==> config.mk <==
export PLATFORM = asap7
export DESIGN_NAME = irqctl
export DESIGN_NICKNAME = d
export VERILOG_FILES = /design/src/rtl/irqctl_pkg.sv /design/src/rtl/irqctl_sync.sv /design/src/rtl/irqctl.sv
export SDC_FILE = /design/constraint.sdc
export NUM_CORES = 1
export LEC_CHECK = 0
export BUFFER_PORTS_ARGS = -buffer_cell BUFx2_ASAP7_75t_R
export CAP_MARGIN = 15
export CORE_MARGIN = 1
export CORE_UTILIZATION = 35
export CORNER = BC
export DETAILED_ROUTE_END_ITERATION = 7
export GPL_ROUTABILITY_DRIVEN = 1
export PLACE_DENSITY = 0.67
export SKIP_LAST_GASP = 1
export SLEW_MARGIN = 10
export SYNTH_ARGS = -nofsm -noshare
export SYNTH_HDL_FRONTEND = slang
export SYNTH_HIERARCHICAL = 1
export SYNTH_MINIMUM_KEEP_SIZE = 0
export SYNTH_SLANG_ARGS = --single-unit
==> constraint.sdc <==
# times in ps, capacitances in fF
create_clock -name clk -period 200 [get_ports clk]
set_input_delay 10 -clock clk [delete_from_list [all_inputs] [get_ports clk]]
set_output_delay 10 -clock clk [all_outputs]
set_load 3 [all_outputs]
==> src/rtl/irqctl_pkg.sv <==
// irqctl_pkg: register offsets, FSM state encoding and VECTOR field layout
// shared by the interrupt controller. Optional macro: IRQCTL_LEVEL_EN
// (adds the TRIG register at offset +4).
package irqctl_pkg;

    localparam logic [7:0] OFS_STATUS = 8'd0;
    localparam logic [7:0] OFS_MASK   = 8'd1;
    localparam logic [7:0] OFS_VECTOR = 8'd2;
    localparam logic [7:0] OFS_EOI    = 8'd3;
    localparam logic [7:0] OFS_TRIG   = 8'd4;

    // Highest mapped offset; TRIG only exists in the level-capable build.
`ifdef IRQCTL_LEVEL_EN
    localparam logic [7:0] OFS_LAST = OFS_TRIG;
`else
    localparam logic [7:0] OFS_LAST = OFS_EOI;
`endif

    typedef enum logic {
        ST_IDLE    = 1'b0,
        ST_SERVICE = 1'b1
    } state_t;

    localparam int VEC_VALID_BIT = 7;
    localparam int VEC_BUSY_BIT  = 6;
    localparam int VEC_ID_MSB    = 2;
    localparam int VEC_ID_LSB    = 0;

    // Assemble a VECTOR read word from its fields.
    function automatic logic [7:0] vec_word(input logic valid, input logic busy,
                                            input logic [2:0] id);
        logic [7:0] w;
        w = 8'h00;
        w[VEC_VALID_BIT] = valid;
        w[VEC_BUSY_BIT]  = busy;
        w[VEC_ID_MSB:VEC_ID_LSB] = id;
        return w;
    endfunction

endpackage

==> src/rtl/irqctl_sync.sv <==
// irqctl_sync: per-source 2-flop synchronizer followed by a rising-edge
// detector. A source already high when reset is released is treated as
// "already seen", so it only produces an edge after it falls and rises again.
module irqctl_sync #(
    parameter int NSRC = 8
) (
    input  logic            clk,
    input  logic            rst,
    input  logic [NSRC-1:0] src,
    output logic [NSRC-1:0] lvl,
    output logic [NSRC-1:0] rise
);
    import irqctl_pkg::*;

    logic [NSRC-1:0] meta_q, meta_d;
    logic [NSRC-1:0] sync_q, sync_d;
    logic [NSRC-1:0] prev_q, prev_d;
    logic [1:0]      prime_q, prime_d;

    // Next-state: shift through the synchronizer; the edge history is pinned
    // high until the synchronizer holds a post-reset sample (prime_q[1]).
    always_comb begin
        meta_d  = src;
        sync_d  = meta_q;
        prime_d = {prime_q[0], 1'b1};
        prev_d  = prime_q[1] ? sync_q : '1;
    end

    // Synchronizer, edge-history and priming registers.
    always_ff @(posedge clk or posedge rst) begin
        if (rst) begin
            meta_q  <= '0;
            sync_q  <= '0;
            prev_q  <= '1;
            prime_q <= 2'b00;
        end else begin
            meta_q  <= meta_d;
            sync_q  <= sync_d;
            prev_q  <= prev_d;
            prime_q <= prime_d;
        end
    end

    assign lvl  = sync_q;
    assign rise = sync_q & ~prev_q;

endmodule

==> src/rtl/irqctl.sv <==
// irqctl: eight-source (max) interrupt controller on the kcpsm port bus.
// Pending latch, mask, fixed lowest-index priority, VECTOR claim / EOI
// handshake. Optional macro: IRQCTL_LEVEL_EN adds per-source level mode
// through the TRIG register at BASE+4.
module irqctl
    import irqctl_pkg::*;
#(
    parameter int         NSRC = 8,
    parameter logic [7:0] BASE = 8'hF0
) (
    input  logic            clk,
    input  logic            rst,
    input  logic [NSRC-1:0] src,
    input  logic [7:0]      port_id,
    input  logic [7:0]      outport,
    input  logic            write_strobe,
    input  logic            read_strobe,
    output logic [7:0]      rdata,
    output logic            sel,
    output logic            irq
);

    logic [NSRC-1:0] lvl, rise;

    irqctl_sync #(.NSRC(NSRC)) u_sync (
        .clk  (clk),
        .rst  (rst),
        .src  (src),
        .lvl  (lvl),
        .rise (rise)
    );

    state_t          state_q, state_d;
    logic [NSRC-1:0] pend_q, pend_d;
    logic [NSRC-1:0] mask_q, mask_d;
    logic [2:0]      cur_q, cur_d;
    logic            irq_q, irq_d;
    logic [NSRC-1:0] level_mode;

    logic [7:0]      ofs;
    logic [NSRC-1:0] pm, w1c, claim_clr;
    logic            any;
    logic [2:0]      win;
    logic            wr_status, wr_mask, wr_eoi, rd_vector, claim;

    // Address decode: offset wraps modulo 256 so BASE can sit anywhere.
    assign ofs       = port_id - BASE;
    assign sel       = (ofs <= OFS_LAST);
    assign wr_status = write_strobe && (ofs == OFS_STATUS);
    assign wr_mask   = write_strobe && (ofs == OFS_MASK);
    assign wr_eoi    = write_strobe && (ofs == OFS_EOI);
    assign rd_vector = read_strobe  && (ofs == OFS_VECTOR);
    assign w1c       = wr_status ? outport[NSRC-1:0] : '0;

    // Priority encoder over enabled pending sources, lowest index wins.
    always_comb begin
        pm  = pend_q & mask_q;
        any = |pm;
        win = 3'd0;
        for (int k = NSRC - 1; k >= 0; k--) begin
            if (pm[k]) win = 3'(k);
        end
    end

    // A claim is only possible from IDLE and always uses the current mask.
    assign claim = rd_vector && (state_q == ST_IDLE) && any;

`ifdef IRQCTL_LEVEL_EN
    logic [NSRC-1:0] trig_q, trig_d;
    logic            wr_trig;

    assign wr_trig    = write_strobe && (ofs == OFS_TRIG);
    assign trig_d     = wr_trig ? outport[NSRC-1:0] : trig_q;
    assign level_mode = trig_q;

    // Trigger-mode register.
    always_ff @(posedge clk or posedge rst) begin
        if (rst) trig_q <= '0;
        else     trig_q <= trig_d;
    end
`else
    assign level_mode = '0;
`endif

    // Pending bits: a new edge is ORed in last so it beats both W1C and claim.
    for (genvar gi = 0; gi < NSRC; gi++) begin : g_pend
        assign claim_clr[gi] = claim && (win == 3'(gi));
        assign pend_d[gi]    = level_mode[gi] ? lvl[gi]
                             : ((pend_q[gi] & ~w1c[gi] & ~claim_clr[gi]) | rise[gi]);
    end

    assign mask_d = wr_mask ? outport[NSRC-1:0] : mask_q;

    // FSM next-state and registered irq request.
    always_comb begin
        state_d = state_q;
        cur_d   = cur_q;
        irq_d   = 1'b0;
        case (state_q)
            ST_IDLE: begin
                irq_d = any;
                if (claim) begin
                    state_d = ST_SERVICE;
                    cur_d   = win;
                end
            end
            ST_SERVICE: begin
                irq_d = 1'b0;
                if (wr_eoi) state_d = ST_IDLE;
            end
            default: state_d = ST_IDLE;
        endcase
    end

    // Controller state registers.
    always_ff @(posedge clk or posedge rst) begin
        if (rst) begin
            state_q <= ST_IDLE;
            pend_q  <= '0;
            mask_q  <= '0;
            cur_q   <= 3'd0;
            irq_q   <= 1'b0;
        end else begin
            state_q <= state_d;
            pend_q  <= pend_d;
            mask_q  <= mask_d;
            cur_q   <= cur_d;
            irq_q   <= irq_d;
        end
    end

    // Read mux, purely a function of port_id and current state.
    always_comb begin
        rdata = 8'h00;
        case (ofs)
            OFS_STATUS: rdata = 8'(pend_q);
            OFS_MASK:   rdata = 8'(mask_q);
            OFS_VECTOR: begin
                if (state_q == ST_SERVICE) rdata = vec_word(1'b0, 1'b1, cur_q);
                else if (any)              rdata = vec_word(1'b1, 1'b0, win);
            end
`ifdef IRQCTL_LEVEL_EN
            OFS_TRIG:   rdata = 8'(trig_q);
`endif
            default:    rdata = 8'h00;
        endcase
    end

    assign irq = irq_q;

endmodule
==> asap7_excerpts/config.mk <==
# Some lines of asap7/config.mk
# A value set with ?= is a default, which the design's own settings replace.
export DONT_USE_CELLS          = *x1p*_ASAP7* *xp*_ASAP7*
export DONT_USE_CELLS          += SDF* ICG*
export IO_PLACER_H             ?= M4
export IO_PLACER_V             ?= M5
export PLACE_DENSITY ?= 0.60
export MIN_ROUTING_LAYER       ?= M2
export MIN_CLK_ROUTING_LAYER   ?= M4
export MAX_ROUTING_LAYER       ?= M7
==> asap7_excerpts/tech.lef <==
# Some lines of asap7/lef/asap7_tech_1x_201209.lef
LAYER M1
  TYPE ROUTING ;
  DIRECTION VERTICAL ;
  PITCH 0.036 ;
  WIDTH 0.018 ;
END M1
LAYER M2
  TYPE ROUTING ;
  DIRECTION HORIZONTAL ;
  WIDTH 0.018 ;
  PITCH 0.045 0.036 ;
END M2
LAYER M3
  TYPE ROUTING ;
  DIRECTION VERTICAL ;
  PITCH 0.036 ;
  WIDTH 0.018 ;
END M3
LAYER M4
  TYPE ROUTING ;
  DIRECTION HORIZONTAL ;
  PITCH 0.048 ;
  WIDTH 0.024 ;
END M4
LAYER M5
  TYPE ROUTING ;
  DIRECTION VERTICAL ;
  PITCH 0.048 ;
  WIDTH 0.024 ;
END M5
LAYER M6
  TYPE ROUTING ;
  DIRECTION HORIZONTAL ;
  PITCH 0.064 ;
  WIDTH 0.032 ;
END M6
LAYER M7
  TYPE ROUTING ;
  DIRECTION VERTICAL ;
  PITCH 0.064 ;
  WIDTH 0.032 ;
  TYPE ROUTING ;
  DIRECTION VERTICAL ;
END M7
# Some lines of asap7/lef/asap7sc7p5t_28_R_1x_220121a.lef
SITE asap7sc7p5t
  CLASS CORE ;
  SIZE 0.054 BY 0.270 ;
END asap7sc7p5t
==> asap7_excerpts/setRC.tcl <==
# Some lines of asap7/setRC.tcl
# kohm/um and fF/um, for estimates until the routed wires are extracted.
set_layer_rc -layer M2 -resistance 4.62311E-02 -capacitance 1.84542E-01
set_layer_rc -layer M3 -resistance 3.63251E-02 -capacitance 1.53955E-01
set_layer_rc -layer M4 -resistance 2.03083E-02 -capacitance 1.89434E-01
set_layer_rc -layer M5 -resistance 1.93005E-02 -capacitance 1.71593E-01
set_layer_rc -layer M6 -resistance 1.18619E-02 -capacitance 1.76146E-01
set_layer_rc -layer M7 -resistance 1.25311E-02 -capacitance 1.47030E-01
set_wire_rc -signal -resistance 3.23151E-02 -capacitance 1.73323E-01
set_wire_rc -clock -resistance 5.13971E-02 -capacitance 1.44549E-01
==> asap7_excerpts/cells.lib <==
/* Parts of the Liberty data used for synthesis and timing (excerpt, values as in the source). It
   holds, for a selection of cell families, the type with the most instances after synthesis (run
   1). It also covers part of the worst setup path after layout (run 1). Some of that path's arcs
   have their delay table, in full. Where several tables fit an arc's edges, the slowest sets its
   delay; tables that set no delay on this path are left out. Units and nominal conditions, the same
   in each file, are given once. Everything else is left out. */
/* asap7/lib/NLDM/asap7sc7p5t_INVBUF_RVT_FF_nldm_220122.lib.gz */
library (asap7sc7p5t_INVBUF_RVT_FF_nldm_211120) {
  delay_model : table_lookup;
  capacitive_load_unit (1,ff);
  leakage_power_unit : "1pW";
  time_unit : "1ps";
  voltage_unit : "1V";
  input_threshold_pct_fall : 50;
  input_threshold_pct_rise : 50;
  nom_temperature : 0;
  nom_voltage : 0.77;
  output_threshold_pct_fall : 50;
  output_threshold_pct_rise : 50;
  slew_lower_threshold_pct_fall : 10;
  slew_lower_threshold_pct_rise : 10;
  slew_upper_threshold_pct_fall : 90;
  slew_upper_threshold_pct_rise : 90;
  operating_conditions (PVT_0P77V_0C) {
    process : 1;
    temperature : 0;
    voltage : 0.77;
  }
  lu_table_template (delay_template_7x7_x1) {
    variable_1 : input_net_transition;
    variable_2 : total_output_net_capacitance;
  }
  cell (BUFx3_ASAP7_75t_R) {
    area : 0.08748;
    pin (Y) {
      direction : output;
      function : "A";
      max_capacitance : 92.16;
      timing () {
        related_pin : "A";
        timing_sense : positive_unate;
        timing_type : combinational;
        cell_fall (delay_template_7x7_x1) {
          index_1 ("5, 10, 20, 40, 80, 160, 320");
          index_2 ("1.44, 2.88, 5.76, 11.52, 23.04, 46.08, 92.16");
          values ( \
            "12.1753, 13.7857, 16.5021, 21.2998, 30.376, 48.2728, 83.9723", \
            "13.7892, 15.4008, 18.1104, 22.91, 31.9999, 49.9048, 85.5989", \
            "16.8735, 18.4813, 21.196, 26.0084, 35.091, 52.977, 88.6855", \
            "21.4569, 23.1935, 26.0286, 30.9357, 40.0614, 57.9568, 93.6266", \
            "27.9178, 29.7985, 32.795, 37.8172, 47.0131, 64.9496, 100.498", \
            "36.7644, 38.8452, 42.1467, 47.4446, 56.6964, 74.5096, 110.114", \
            "49.6091, 51.953, 55.6697, 61.3955, 71.0156, 88.8578, 124.479" \
          );
        }
      }
    }
    pin (A) {
      direction : input;
      capacitance : 0.693513;
    }
  }
  cell (INVx1_ASAP7_75t_R) {
    area : 0.04374;
    leakage_power () {
      value : 32.6162;
    }
    pin (Y) {
      direction : output;
      function : "!A";
      max_capacitance : 46.08;
    }
    pin (A) {
      direction : input;
      capacitance : 0.683716;
    }
  }
}
/* asap7/lib/NLDM/asap7sc7p5t_OA_RVT_FF_nldm_211120.lib.gz */
library (asap7sc7p5t_OA_RVT_FF_nldm_211120) {
  lu_table_template (delay_template_7x7_x1) {
    variable_1 : input_net_transition;
    variable_2 : total_output_net_capacitance;
  }
  cell (OA211x2_ASAP7_75t_R) {
    area : 0.11664;
    pin (Y) {
      direction : output;
      function : "(A1 * B * C) + (A2 * B * C)";
      max_capacitance : 92.16;
      timing () {
        related_pin : "B";
        timing_sense : positive_unate;
        timing_type : combinational;
        when : "(A1 * A2 * C)";
        cell_fall (delay_template_7x7_x1) {
          index_1 ("5, 10, 20, 40, 80, 160, 320");
          index_2 ("1.44, 2.88, 5.76, 11.52, 23.04, 46.08, 92.16");
          values ( \
            "25.5709, 28.4498, 33.0229, 40.6906, 54.6497, 81.6411, 135.344", \
            "27.1545, 30.0301, 34.6137, 42.2793, 56.2518, 83.2508, 136.919", \
            "30.2822, 33.1619, 37.7473, 45.4664, 59.4371, 86.4662, 140.152", \
            "37.2423, 40.0897, 44.6696, 52.339, 66.1468, 93.1346, 146.809", \
            "48.6831, 51.7503, 56.5542, 64.3494, 78.3568, 105.297, 158.872", \
            "65.2794, 68.6959, 73.9071, 82.1731, 96.3258, 123.216, 176.919", \
            "90.0987, 93.9446, 99.7867, 108.586, 123.282, 150.49, 204.032" \
          );
        }
      }
    }
    pin (A1) {
      direction : input;
      capacitance : 0.541166;
    }
    pin (A2) {
      direction : input;
      capacitance : 0.570419;
    }
    pin (B) {
      direction : input;
      capacitance : 0.437017;
    }
    pin (C) {
      direction : input;
      capacitance : 0.447261;
    }
  }
}
/* asap7/lib/NLDM/asap7sc7p5t_SIMPLE_RVT_FF_nldm_211120.lib.gz */
library (asap7sc7p5t_SIMPLE_RVT_FF_nldm_250407) {
  cell (NAND2x1_ASAP7_75t_R) {
    area : 0.08748;
    cell_leakage_power : 73.0228;
    leakage_power () {
      value : 73.0228;
    }
    pin (Y) {
      direction : output;
      function : "(!A) + (!B)";
      max_capacitance : 46.08;
    }
    pin (A) {
      direction : input;
      capacitance : 1.07898;
    }
    pin (B) {
      direction : input;
      capacitance : 1.08055;
    }
  }
}
/* asap7/lib/NLDM/asap7sc7p5t_SEQ_RVT_FF_nldm_220123.lib */
library (asap7sc7p5t_SEQ_RVT_FF_nldm_220123) {
  cell (DFFASRHQNx1_ASAP7_75t_R) {
    area : 0.37908;
    leakage_power () {
      value : 190.671;
    }
    pin (QN) {
      direction : output;
      function : "IQN";
      max_capacitance : 46.08;
    }
    pin (CLK) {
      direction : input;
      capacitance : 0.503152;
    }
    pin (D) {
      direction : input;
      capacitance : 0.623429;
    }
    pin (RESETN) {
      direction : input;
      capacitance : 0.802909;
    }
    pin (SETN) {
      direction : input;
      capacitance : 1.16446;
    }
    ff (IQN,IQNN) {
      clear : "!SETN";
      clocked_on : "CLK";
      next_state : "!D";
      preset : "!RESETN";
    }
  }
}
Yosys cells after proc, flatten, opt, wreduce, memory -nomap -nowiden:

Index checks and enable logic that the tools add are counted.

* bitwise logic cells: 44
* shift operators: 0
* $lt $le $gt $ge: 1
* muxes and demuxes: 17
* divide/modulo/power cells: 0
* $mul: 0
* equal/unequal tests: 10
* add/sub/neg operators: 1
* reductions and logical operators: 18

Operators by type and width (count)
* two-way mux 8 bit: 4
* two-way mux 3 bit: 8
* case mux 8 bit (3 select lines): 1
* inverter 1 bit: 17
* bitwise AND 1 bit: 16
* bitwise AND 8 bit: 2
* equality test 8 x 2 -> 1 bit, second input constant: 2
* logical AND 1 bit: 14
* equality test 3 bit, second input constant: 4
* equality test 8 x 1 -> 1 bit, second input constant: 1
* less-or-equal comparator 8 x 2 -> 1 bit, second input constant: 1
* zero test 8 bit: 1
* inverter 8 bit: 1
* OR 1 bit: 8
* OR reduction 8 bit: 1
* subtractor 8 bit, second input constant: 1
* equality test 3 x 2 -> 1 bit, second input constant: 2
* case mux 1 bit (2 select lines): 2
* equality test 3 x 1 -> 1 bit, second input constant: 1
* zero test 3 bit: 1
* two-way mux 1 bit: 2
* AND reduction 2 bit: 1

* memory bits (writable): 0
* word-level logic and storage cells: 100
* memories kept: 0
* register bits: 47
* output and inout bits: 10
* input port bits: 28
* latch bits: 0
* ROM bits: 0

Longest topological paths before layout:

Gate-level depths: netlist (run 1).

* depth after elaboration: 14
* mapped depth: 7
* gate-level depth less buffers: 6

Modules after synthesis:

Netlist (run 1), hierarchy kept.

By module, submodules not included
* irqctl: area each 20.776 um^2, instances 1, cells an instance 150, seq. area each 7.961 um^2
* irqctl_sync: area each 12.889 um^2, instances 1, cells an instance 62, seq. area each 9.856 um^2

Worst setup path before layout (run 1):

No wires, ideal clock.

* path kind: reg-to-reg
* from: register mask_q[0]
* to: register cur_q[0]
* arrival: 167.0 ps
* required time: 185.4 ps
* library setup time: 14.6 ps
* path buffers: 1
* path slack: 18.4 ps
* clock period less this slack: 181.6 ps
* cell stages (with the launch flop): 7
* cells stage by stage: DFFASRHQNx1 OA22x2 AND5x1 OR3x1 BUFx3 NAND2x1 OA21x2

* word-level cells in the longest chain between the ends: 4
* elaborated cells on any way between the ends: 5
* those cells by class: mux (1); bitwise (1); reduce/logical (3)

RTL lines
* start: declaration: line irqctl.sv:35 `logic [NSRC-1:0] mask_q, mask_d;`
* start signal: assignment: line irqctl.sv:126 `mask_q <= mask_d;`
* bitwise AND 8 bit *: line irqctl.sv:57 `pm = pend_q & mask_q;`
* OR reduction 8 bit: line irqctl.sv:58 `any = |pm;`
* logical AND 1 bit: line irqctl.sv:66 `assign claim = rd_vector && (state_q == ST_IDLE) && any;`
* AND reduction 2 bit (no line)
* end signal: assignment: line irqctl.sv:127 `cur_q <= cur_d;`
* end: declaration: line irqctl.sv:36 `logic [2:0] cur_q, cur_d;`

Mark *: on every way between the ends. The rest lies on a longest branch, timed or not.
A chain may end at the register's enable or synchronous reset.

Final worst setup path (run 1):

* from: register pend_q[2]
* to: output port rdata[2]

* word-level cells in the longest chain between the ends: 7
* elaborated cells on any way between the ends: 8
* those cells by class: mux (6); bitwise (1); reduce/logical (1)

RTL lines
* start: declaration: line irqctl.sv:34 `logic [NSRC-1:0] pend_q, pend_d;`
* start signal: assignment: line irqctl.sv:125 `pend_q <= pend_d;`
* bitwise AND 8 bit: line irqctl.sv:57
* two-way mux 3 bit (3 in a row): line irqctl.sv:61 `if (pm[k]) win = 3'(k);`
* two-way mux 8 bit: line irqctl.sv:140 `else if (any) rdata = vec_word(1'b1, 1'b0, win);`
* two-way mux 8 bit: line irqctl.sv:139 `if (state_q == ST_SERVICE) rdata = vec_word(1'b0, 1'b1, cur_q);`
* case mux 8 bit (3 select lines) *: line irqctl.sv:135 `case (ofs)`
* end: declaration: line irqctl.sv:18 `output logic [7:0] rdata,`

Marked as above.

The excerpt's cells in the synthesized netlist (run 1):

Cells by type
* DFFASRHQNx1: count 47, area of all instances 17.817 um^2
* INVx1: count 26, area of all instances 1.137 um^2
* NAND2x1: count 24, area of all instances 2.100 um^2
* BUFx3: count 4, area of all instances 0.350 um^2
* OA211x2: count 1, area of all instances 0.117 um^2
* other types (29): count 110, area of all instances 12.145 um^2
* all cells: count 212, area of all instances 33.665 um^2

Slew, load and delay along the final worst setup path (run 1):

With extracted wires. A load is pins plus wire; the timer also models wire resistance, so a delay can differ from the table's value at that load.

* path kind: reg-to-output
* clock arrival at the launching flip-flop: 42.1 ps

Arcs
* DFFASRHQNx1: timing arc CLK -> QN, edge in and out rise -> fall, input wire delay 0.0 ps, input slew 34.1 ps, fanout 5, load capacitance 4.44 fF, cell delay 59.0 ps
* OA22x2: timing arc A1 -> Y, edge in and out fall -> fall, input wire delay 0.3 ps, input slew 36.3 ps, fanout 2, load capacitance 2.10 fF, cell delay 24.9 ps
* OA211x2: timing arc B -> Y, edge in and out fall -> fall, input wire delay 0.4 ps, input slew 11.1 ps, fanout 2, load capacitance 1.39 fF, cell delay 27.4 ps
* AO32x1: timing arc A3 -> Y, edge in and out fall -> fall, input wire delay 0.1 ps, input slew 10.9 ps, fanout 1, load capacitance 0.73 fF, cell delay 23.2 ps
* AO221x1: timing arc C -> Y, edge in and out fall -> fall, input wire delay 0.1 ps, input slew 8.6 ps, fanout 1, load capacitance 0.76 fF, cell delay 21.9 ps
* BUFx3: timing arc A -> Y, edge in and out fall -> fall, input wire delay 0.0 ps, input slew 8.9 ps, fanout 1, load capacitance 3.34 fF, cell delay 15.3 ps

* arrival: 215.2 ps
* required time: 190.0 ps
* path slack: -25.2 ps

==> results of run 1 <==
per-layer routing:
layer	GRT usage, %	up-vias	part of all wire (%)	wire length (um)
M1	-	1021	-	-
M2	13.3	1390	36	245
M3	13.4	124	52	355
M4	1.92	20	9.3	64
M5	1.57	0	2.9	20
M6	0	0	0	0
M7	0	-	0	0
flip-flops by register name (all words and copies together) (netlist names):
register,cells
mask_q,8
pend_q,8
u_sync/lvl,8
u_sync/meta_q,8
u_sync/prev_q,8
cur_q,3
u_sync/prime_q,2
irq,1
state_q,1
power by group:
group	internal, uW	switching (uW)
Combinational	61.1	57.6
Sequential	308	10.3
Clock	48.8	121
Total	418	189
final timing paths:
| path | end | slack, ps |
|---|---|---|
| min reg2reg | u_sync/lvl[0]$_DFF_PP0_ | 31 |
| min in group clk | mask_q[5]$_DFFE_PP0P_ | 5 |
| max | rdata[2] | -25 |
| min | u_sync/lvl[5]$_DFF_PP0_ | 1 |
| max reg2reg | cur_q[0]$_DFFE_PP0P_ | 0.9 |
| max in group asynchronous | u_sync/prime_q[0]$_DFF_PP0_ | 136 |
through the flow:
stage | TNS, ps | worst slack, ps | utilization, % | std cells
5_1_grt | -111 | -31.0 | 50.9 | 464
6_report | -81.2 | -25.2 | 50.9 | 464
3_3_place_gp | 0 | 11.9 | 43.4 | 376
2_1_floorplan | 0 | 18.4 | - | 258
3_5_place_dp | 0 | 10.2 | 43.4 | 376
4_1_cts | -91.6 | -24.2 | 50.3 | 457
layout make-up:
class                   instances  area (um2)
fillers                       493        46.6
flip-flops and latches         47        17.8
multi-input cells             121        13.5
repair buffers                132        10.3
well taps                      72        2.10
tie cells                      48        2.10
inverters                      36        1.90
clock buffers                   6       0.437
clock inverters                 2       0.190
cells in the mapped netlist, types with 3 or more instances:
library cell	count	area (um2)
OR3x1	4	0.350
AND2x4	8	1.17
AO21x1	7	0.612
NOR2x1	6	0.525
AND4x2	5	0.583
OA21x2	12	1.22
AOI21x1	4	0.467
OA22x2	6	0.875
BUFx3	4	0.350
AO221x1	3	0.437
NAND2x1	24	2.10
INVx3	8	0.583
OAI22x1	8	1.17
OAI21x1	9	1.05
AND4x1	3	0.306
AND3x1	4	0.350
OR2x2	5	0.437
INVx1	26	1.14
DFFASRHQNx1	47	17.8
what timing repair did:
item	4_1_cts	5_1_grt
hold buffers	52	0
setup buffers	21	7
endpoints found under the setup margin	4	6
pin swaps	6	8
gates resized for setup	7	1
endpoints found under the hold margin	51	0
worst max-delay path, delay by kind of cell (launching register included):
kind | cells | cell delay (ps)
flops | 1 | 59
buf+inv | 1 | 15
compound gates | 4 | 97
logic make-up (layout without fill, tap and decap cells):
family	Yosys count	after routing	synth area share (%)
DFF	47	47	52.9
and+or+nand+nor	67	67	20.1
AOI/OAI and AO/OA	54	54	19.6
other	2	48	0.260
buffers and inverters	42	176	7.19
==> impl_metrics.py, run 1 <==
metrics = {
    "status": {
        "status": "finished, violations left",
        "violations": "negative setup slack",
    },
    "timing": {
        "drv_slew": 0,
        "slew_headroom_pct": 58.5,
        "rsz0062_at_grt": "true",
        "finalClockSkew_ps": 4.59,
        "timing.fmax_ghz": 4.44,
        "period_share_pct": 113,
        "period_minus_slack_ps": 225,
        "worstMarginPinSlew_ps": 133,
        "setup_viol": 4,
        "hold_violations": 0,
        "timing.hold.ws_ps": 1.27,
        "worst_slack_ps": -25.2,
    },
    "setup_path": {
        "rr_startpoint": "pend_q[2]$_DFF_PP0_",
        "path_cells": "OA22x2 > OA211x2 > AO32x1 > AO221x1 > BUFx3",
        "cp_data_arrival_time_ps": 215,
        "crit_start": "pend_q[2]$_DFF_PP0_",
        "path_class": "flop to output pin",
        "end_kind": "output pin",
        "cp-start-kind": "flop",
        "worstPathRequired_ps": 190,
        "crit_fanout": 5,
        "slowest_stage": "DFFASRHQNx1",
        "reg2reg_depth": 7,
        "slowest_delay_ps": 59,
    },
    "global_routing": {
        "grt_overflow": 0,
        "grt_start_max_net_pins": 22,
        "grt_pass1_vias": 2497,
        "grt_pass1_wl_mm": 1.12,
        "grtUsageTotal_pct": 6.21,
    },
    "cells_and_area": {
        "mostFrequentLayoutCell": "BUFx2",
        "final_cell_mix": "BUFx2, TIEHIx1, DFFASRHQNx1, BUFx3, INVx1",
        "num_antenna_cells": 0,
        "final_layout_size_suffix_gt1_share_pct": 50.0,
        "syn_to_final_growth_pct": 43.7,
        "design_area_um2": 48.4,
        "final_nets": 419,
    },
    "clocking": {
        "clock_path_buffers": 2,
        "htree_levels": 2,
        "cts_tree": "done",
        "cts_inserted_buffers": 5,
        "insertion_delay_ps": 42,
        "clockRootBuffer": "BUFx2",
        "clk_pin_slew_ps": 34,
        "cts_sinks": 47,
    },
    "place": {
        "port_buffers": 37,
        "dpl.hpwl_um": 492,
        "gp_congestion": 0.609,
        "dpl-instance-area_um2": 41.2,
    },
    "power_and_ir_drop": {
        "ir_worst_vdd_mv": 4.66,
        "total_power_uw": 607,
        "p_leak_uw": 0.0283,
        "power_per_cell_area_nw_per_um2": 12500,
    },
    "route": {
        "drt_pre_antenna_iters": 3,
        "vias": 2555,
        "ant_nets": 0,
        "drt_wl_total_um": 685,
        "drt_iter0_drc": 44,
        "drcViolationCount": 0,
        "drt-wirelength-per-cell_um": 1.48,
        "routed_via_density": 5.51,
    },
    "floorplan": {
        "die_w_um": 11.8,
        "start_util_pct": 35.4,
        "die-area_um2": 139,
        "boundaryPins": 38,
        "fp.coreArea_um2": 95.0,
        "num_rows": 36,
        "dieHeight_um": 11.8,
    },
    "logic_synthesis": {
        "seq_area_frac_synth_pct": 52.9,
        "syn_area_um2": 33.7,
        "synth-seq-cells": 47,
        "synth_warnings": 33,
        "postSynthAreaPerCell_um2": 0.159,
        "syn_inst": 212,
        "synth_flop_cell": "DFFASRHQNx1",
        "synth-async-reset-ratio_pct": 100,
        "synth_cell_type_count": 34,
    },
    "min_path": {
        "min_path_type": "input pin to async pin",
    },
    "run": {
        "maxCapViolCount": 0,
    },
}
No activity file was read; power rests on OpenSTA's default activity.
==> run 2: changes to the inputs <==
==> constraint.sdc (replaced) <==
# times in ps, capacitances in fF
create_clock -name clk -period 220 [get_ports clk]
set_input_delay 11 -clock clk [delete_from_list [all_inputs] [get_ports clk]]
set_output_delay 11 -clock clk [all_outputs]
set_load 3 [all_outputs]
==> run 2 against run 1 <==
  * The run still ends with negative setup slack unresolved
  * Critical endpoint is now rdata[1]
  * Critical path depth grew 2
  * Routed wire length grew 0.88%
  * Largest power group unchanged
  * Sequential share of layout area up 0.30 points
  * Global-route usage increased by 0.068 points
  * Core utilization shrank 0.41 points
  * Clock-buffer cell count is the same
  * Hold slack better by 3.3 ps
  * Non-clock buffer count down 7
==> impl_metrics.py, run 2 (same netlist as run 1, synthesis figures left out) <==
metrics = {
    "status": {
        "status": "finished, violations left",
        "violations": "negative setup slack",
    },
    "route": {
        "drt_iter0_drc": 59,
        "drt-wirelength-per-cell_um": 1.51,
        "vias": 2565,
        "drt_wl_total_um": 691,
        "drt_pre_antenna_iters": 4,
        "routed_via_density": 5.61,
        "ant_nets": 0,
        "drcViolationCount": 0,
    },
    "floorplan": {
        "die_w_um": 11.8,
        "boundaryPins": 38,
        "die-area_um2": 139,
        "num_rows": 36,
        "start_util_pct": 35.4,
        "dieHeight_um": 11.8,
        "fp.coreArea_um2": 95.0,
    },
    "global_routing": {
        "grt_overflow": 0,
        "grt_start_max_net_pins": 22,
        "grt_pass1_vias": 2492,
        "grtUsageTotal_pct": 6.28,
        "grt_pass1_wl_mm": 1.13,
    },
    "place": {
        "dpl.hpwl_um": 476,
        "port_buffers": 37,
        "gp_congestion": 0.610,
        "place_ws_ps": 25.3,
        "placedCellCount": 364,
    },
    "timing": {
        "period_minus_slack_ps": 228,
        "hold_violations": 0,
        "timing.fmax_ghz": 4.39,
        "worst_slack_ps": -7.91,
        "rsz0062_at_grt": "true",
        "finalClockSkew_ps": 4.81,
        "setup_viol": 3,
        "slew_headroom_pct": 58.6,
        "tns_ps": -20.6,
        "worstMarginPinSlew_ps": 132,
        "period_share_pct": 104,
        "drv_slew": 0,
    },
    "clocking": {
        "insertion_delay_ps": 43,
        "cts_sinks": 47,
        "htree_levels": 2,
        "clockRootBuffer": "BUFx2",
        "clock_path_buffers": 2,
        "cts_inserted_buffers": 5,
        "cts_tree": "done",
        "clk_pin_slew_ps": 36,
    },
    "power_and_ir_drop": {
        "p_leak_uw": 0.0275,
        "total_power_uw": 580,
        "ir_worst_vdd_mv": 3.99,
        "power_per_cell_area_nw_per_um2": 12100,
    },
    "setup_path": {
        "reg2reg_depth": 6,
        "slowest_delay_ps": 58,
        "slowest_stage": "DFFASRHQNx1",
        "path_cells": "BUFx3 > OAI22x1 > AO21x1 > NAND2x1 > OA222x2 > OAI21x1 > BUFx3",
        "path_class": "flop to output pin",
        "cp_data_arrival_time_ps": 217,
        "crit_top_cell": "BUFx3",
        "worstPathRequired_ps": 209,
        "reg2reg_slack_ps": 24,
        "crit_fanout": 5,
        "cp-start-kind": "flop",
        "end_kind": "output pin",
    },
    "min_path": {
        "min_path_type": "input pin to async pin",
    },
    "cells_and_area": {
        "multi_input_area_um2": 13.4,
        "final_cell_mix": "BUFx2, TIEHIx1, DFFASRHQNx1, BUFx3, INVx1",
        "instances_no_fill": 457,
        "final_nets": 412,
        "num_antenna_cells": 0,
        "final-seq-area_um2": 17.8,
        "syn_to_final_growth_pct": 42.6,
        "fillers": 465,
        "fin_util_pct": 50.5,
        "mostFrequentLayoutCell": "BUFx2",
        "final_layout_size_suffix_gt1_share_pct": 48.3,
    },
    "run": {
        "maxCapViolCount": 0,
    },
}
[run 2: cell type report]
cell class / count / share of cell area, %
Sequential cell: 47 / 37.1
Multi-Input combinational cell: 121 / 27.8
Timing Repair Buffer: 125 / 20.3
Tap cell: 72 / 4.37
Tie cell: 48 / 4.37
Inverter: 36 / 3.92
Clock buffer: 6 / 1.25
Clock inverter: 2 / 0.881
[run 2: layer usage]
metal	wire [um]	share of wire, %	global-route usage, %
M7	0	0	0
M6	0	0	0
M5	14	2.0	1.30
M4	67	9.7	2.04
M3	363	53	14.0
M2	246	36	13.0
[run 2: final timing paths]
kind | to | start
max | rdata[1] | pend_q[3]$_DFF_PP0_
max reg2reg | pend_q[2]$_DFF_PP0_ | pend_q[0]$_DFF_PP0_
min in group clk | mask_q[5]$_DFFE_PP0P_ | outport[5]
min | u_sync/lvl[4]$_DFF_PP0_ | rst
max in group asynchronous | u_sync/lvl[6]$_DFF_PP0_ | rst
min reg2reg | u_sync/prime_q[1]$_DFF_PP0_ | u_sync/prime_q[0]$_DFF_PP0_
[run 2: through the flow]
step	area, um2	hold slack (ps)
2_1_floorplan	35.7	1.03
3_3_place_gp	40.2	12.1
3_5_place_dp	40.2	12.1
4_1_cts	47.4	3.79
5_1_grt	48.0	3.05
6_report	48.0	4.61
[run 2: critical path, delay by kind of cell (launching register included)]
kind            cells  cell delay, ps
simple gates        1              11
compound gates      4              69
flops               1              58
buf+inv             2              35
[run 2: repair_timing]
action                     in CTS  in global routing
hold endpoints to repair       55                  0
setup buffers                  25                  7
hold buffers                   53                  0
gates resized for setup         3                  1
pin swaps                       5                  5
setup endpoints to repair       4                  4
[run 2: power breakdown]
| group | switching [uW] | total [uW] | internal, uW | leakage [uW] |
|---|---|---|---|---|
| clock network | 115 | 187 | 71.5 | 0.000621 |
| registers | 11.2 | 291 | 280 | 0.00583 |
| logic | 49.8 | 103 | 52.9 | 0.0210 |
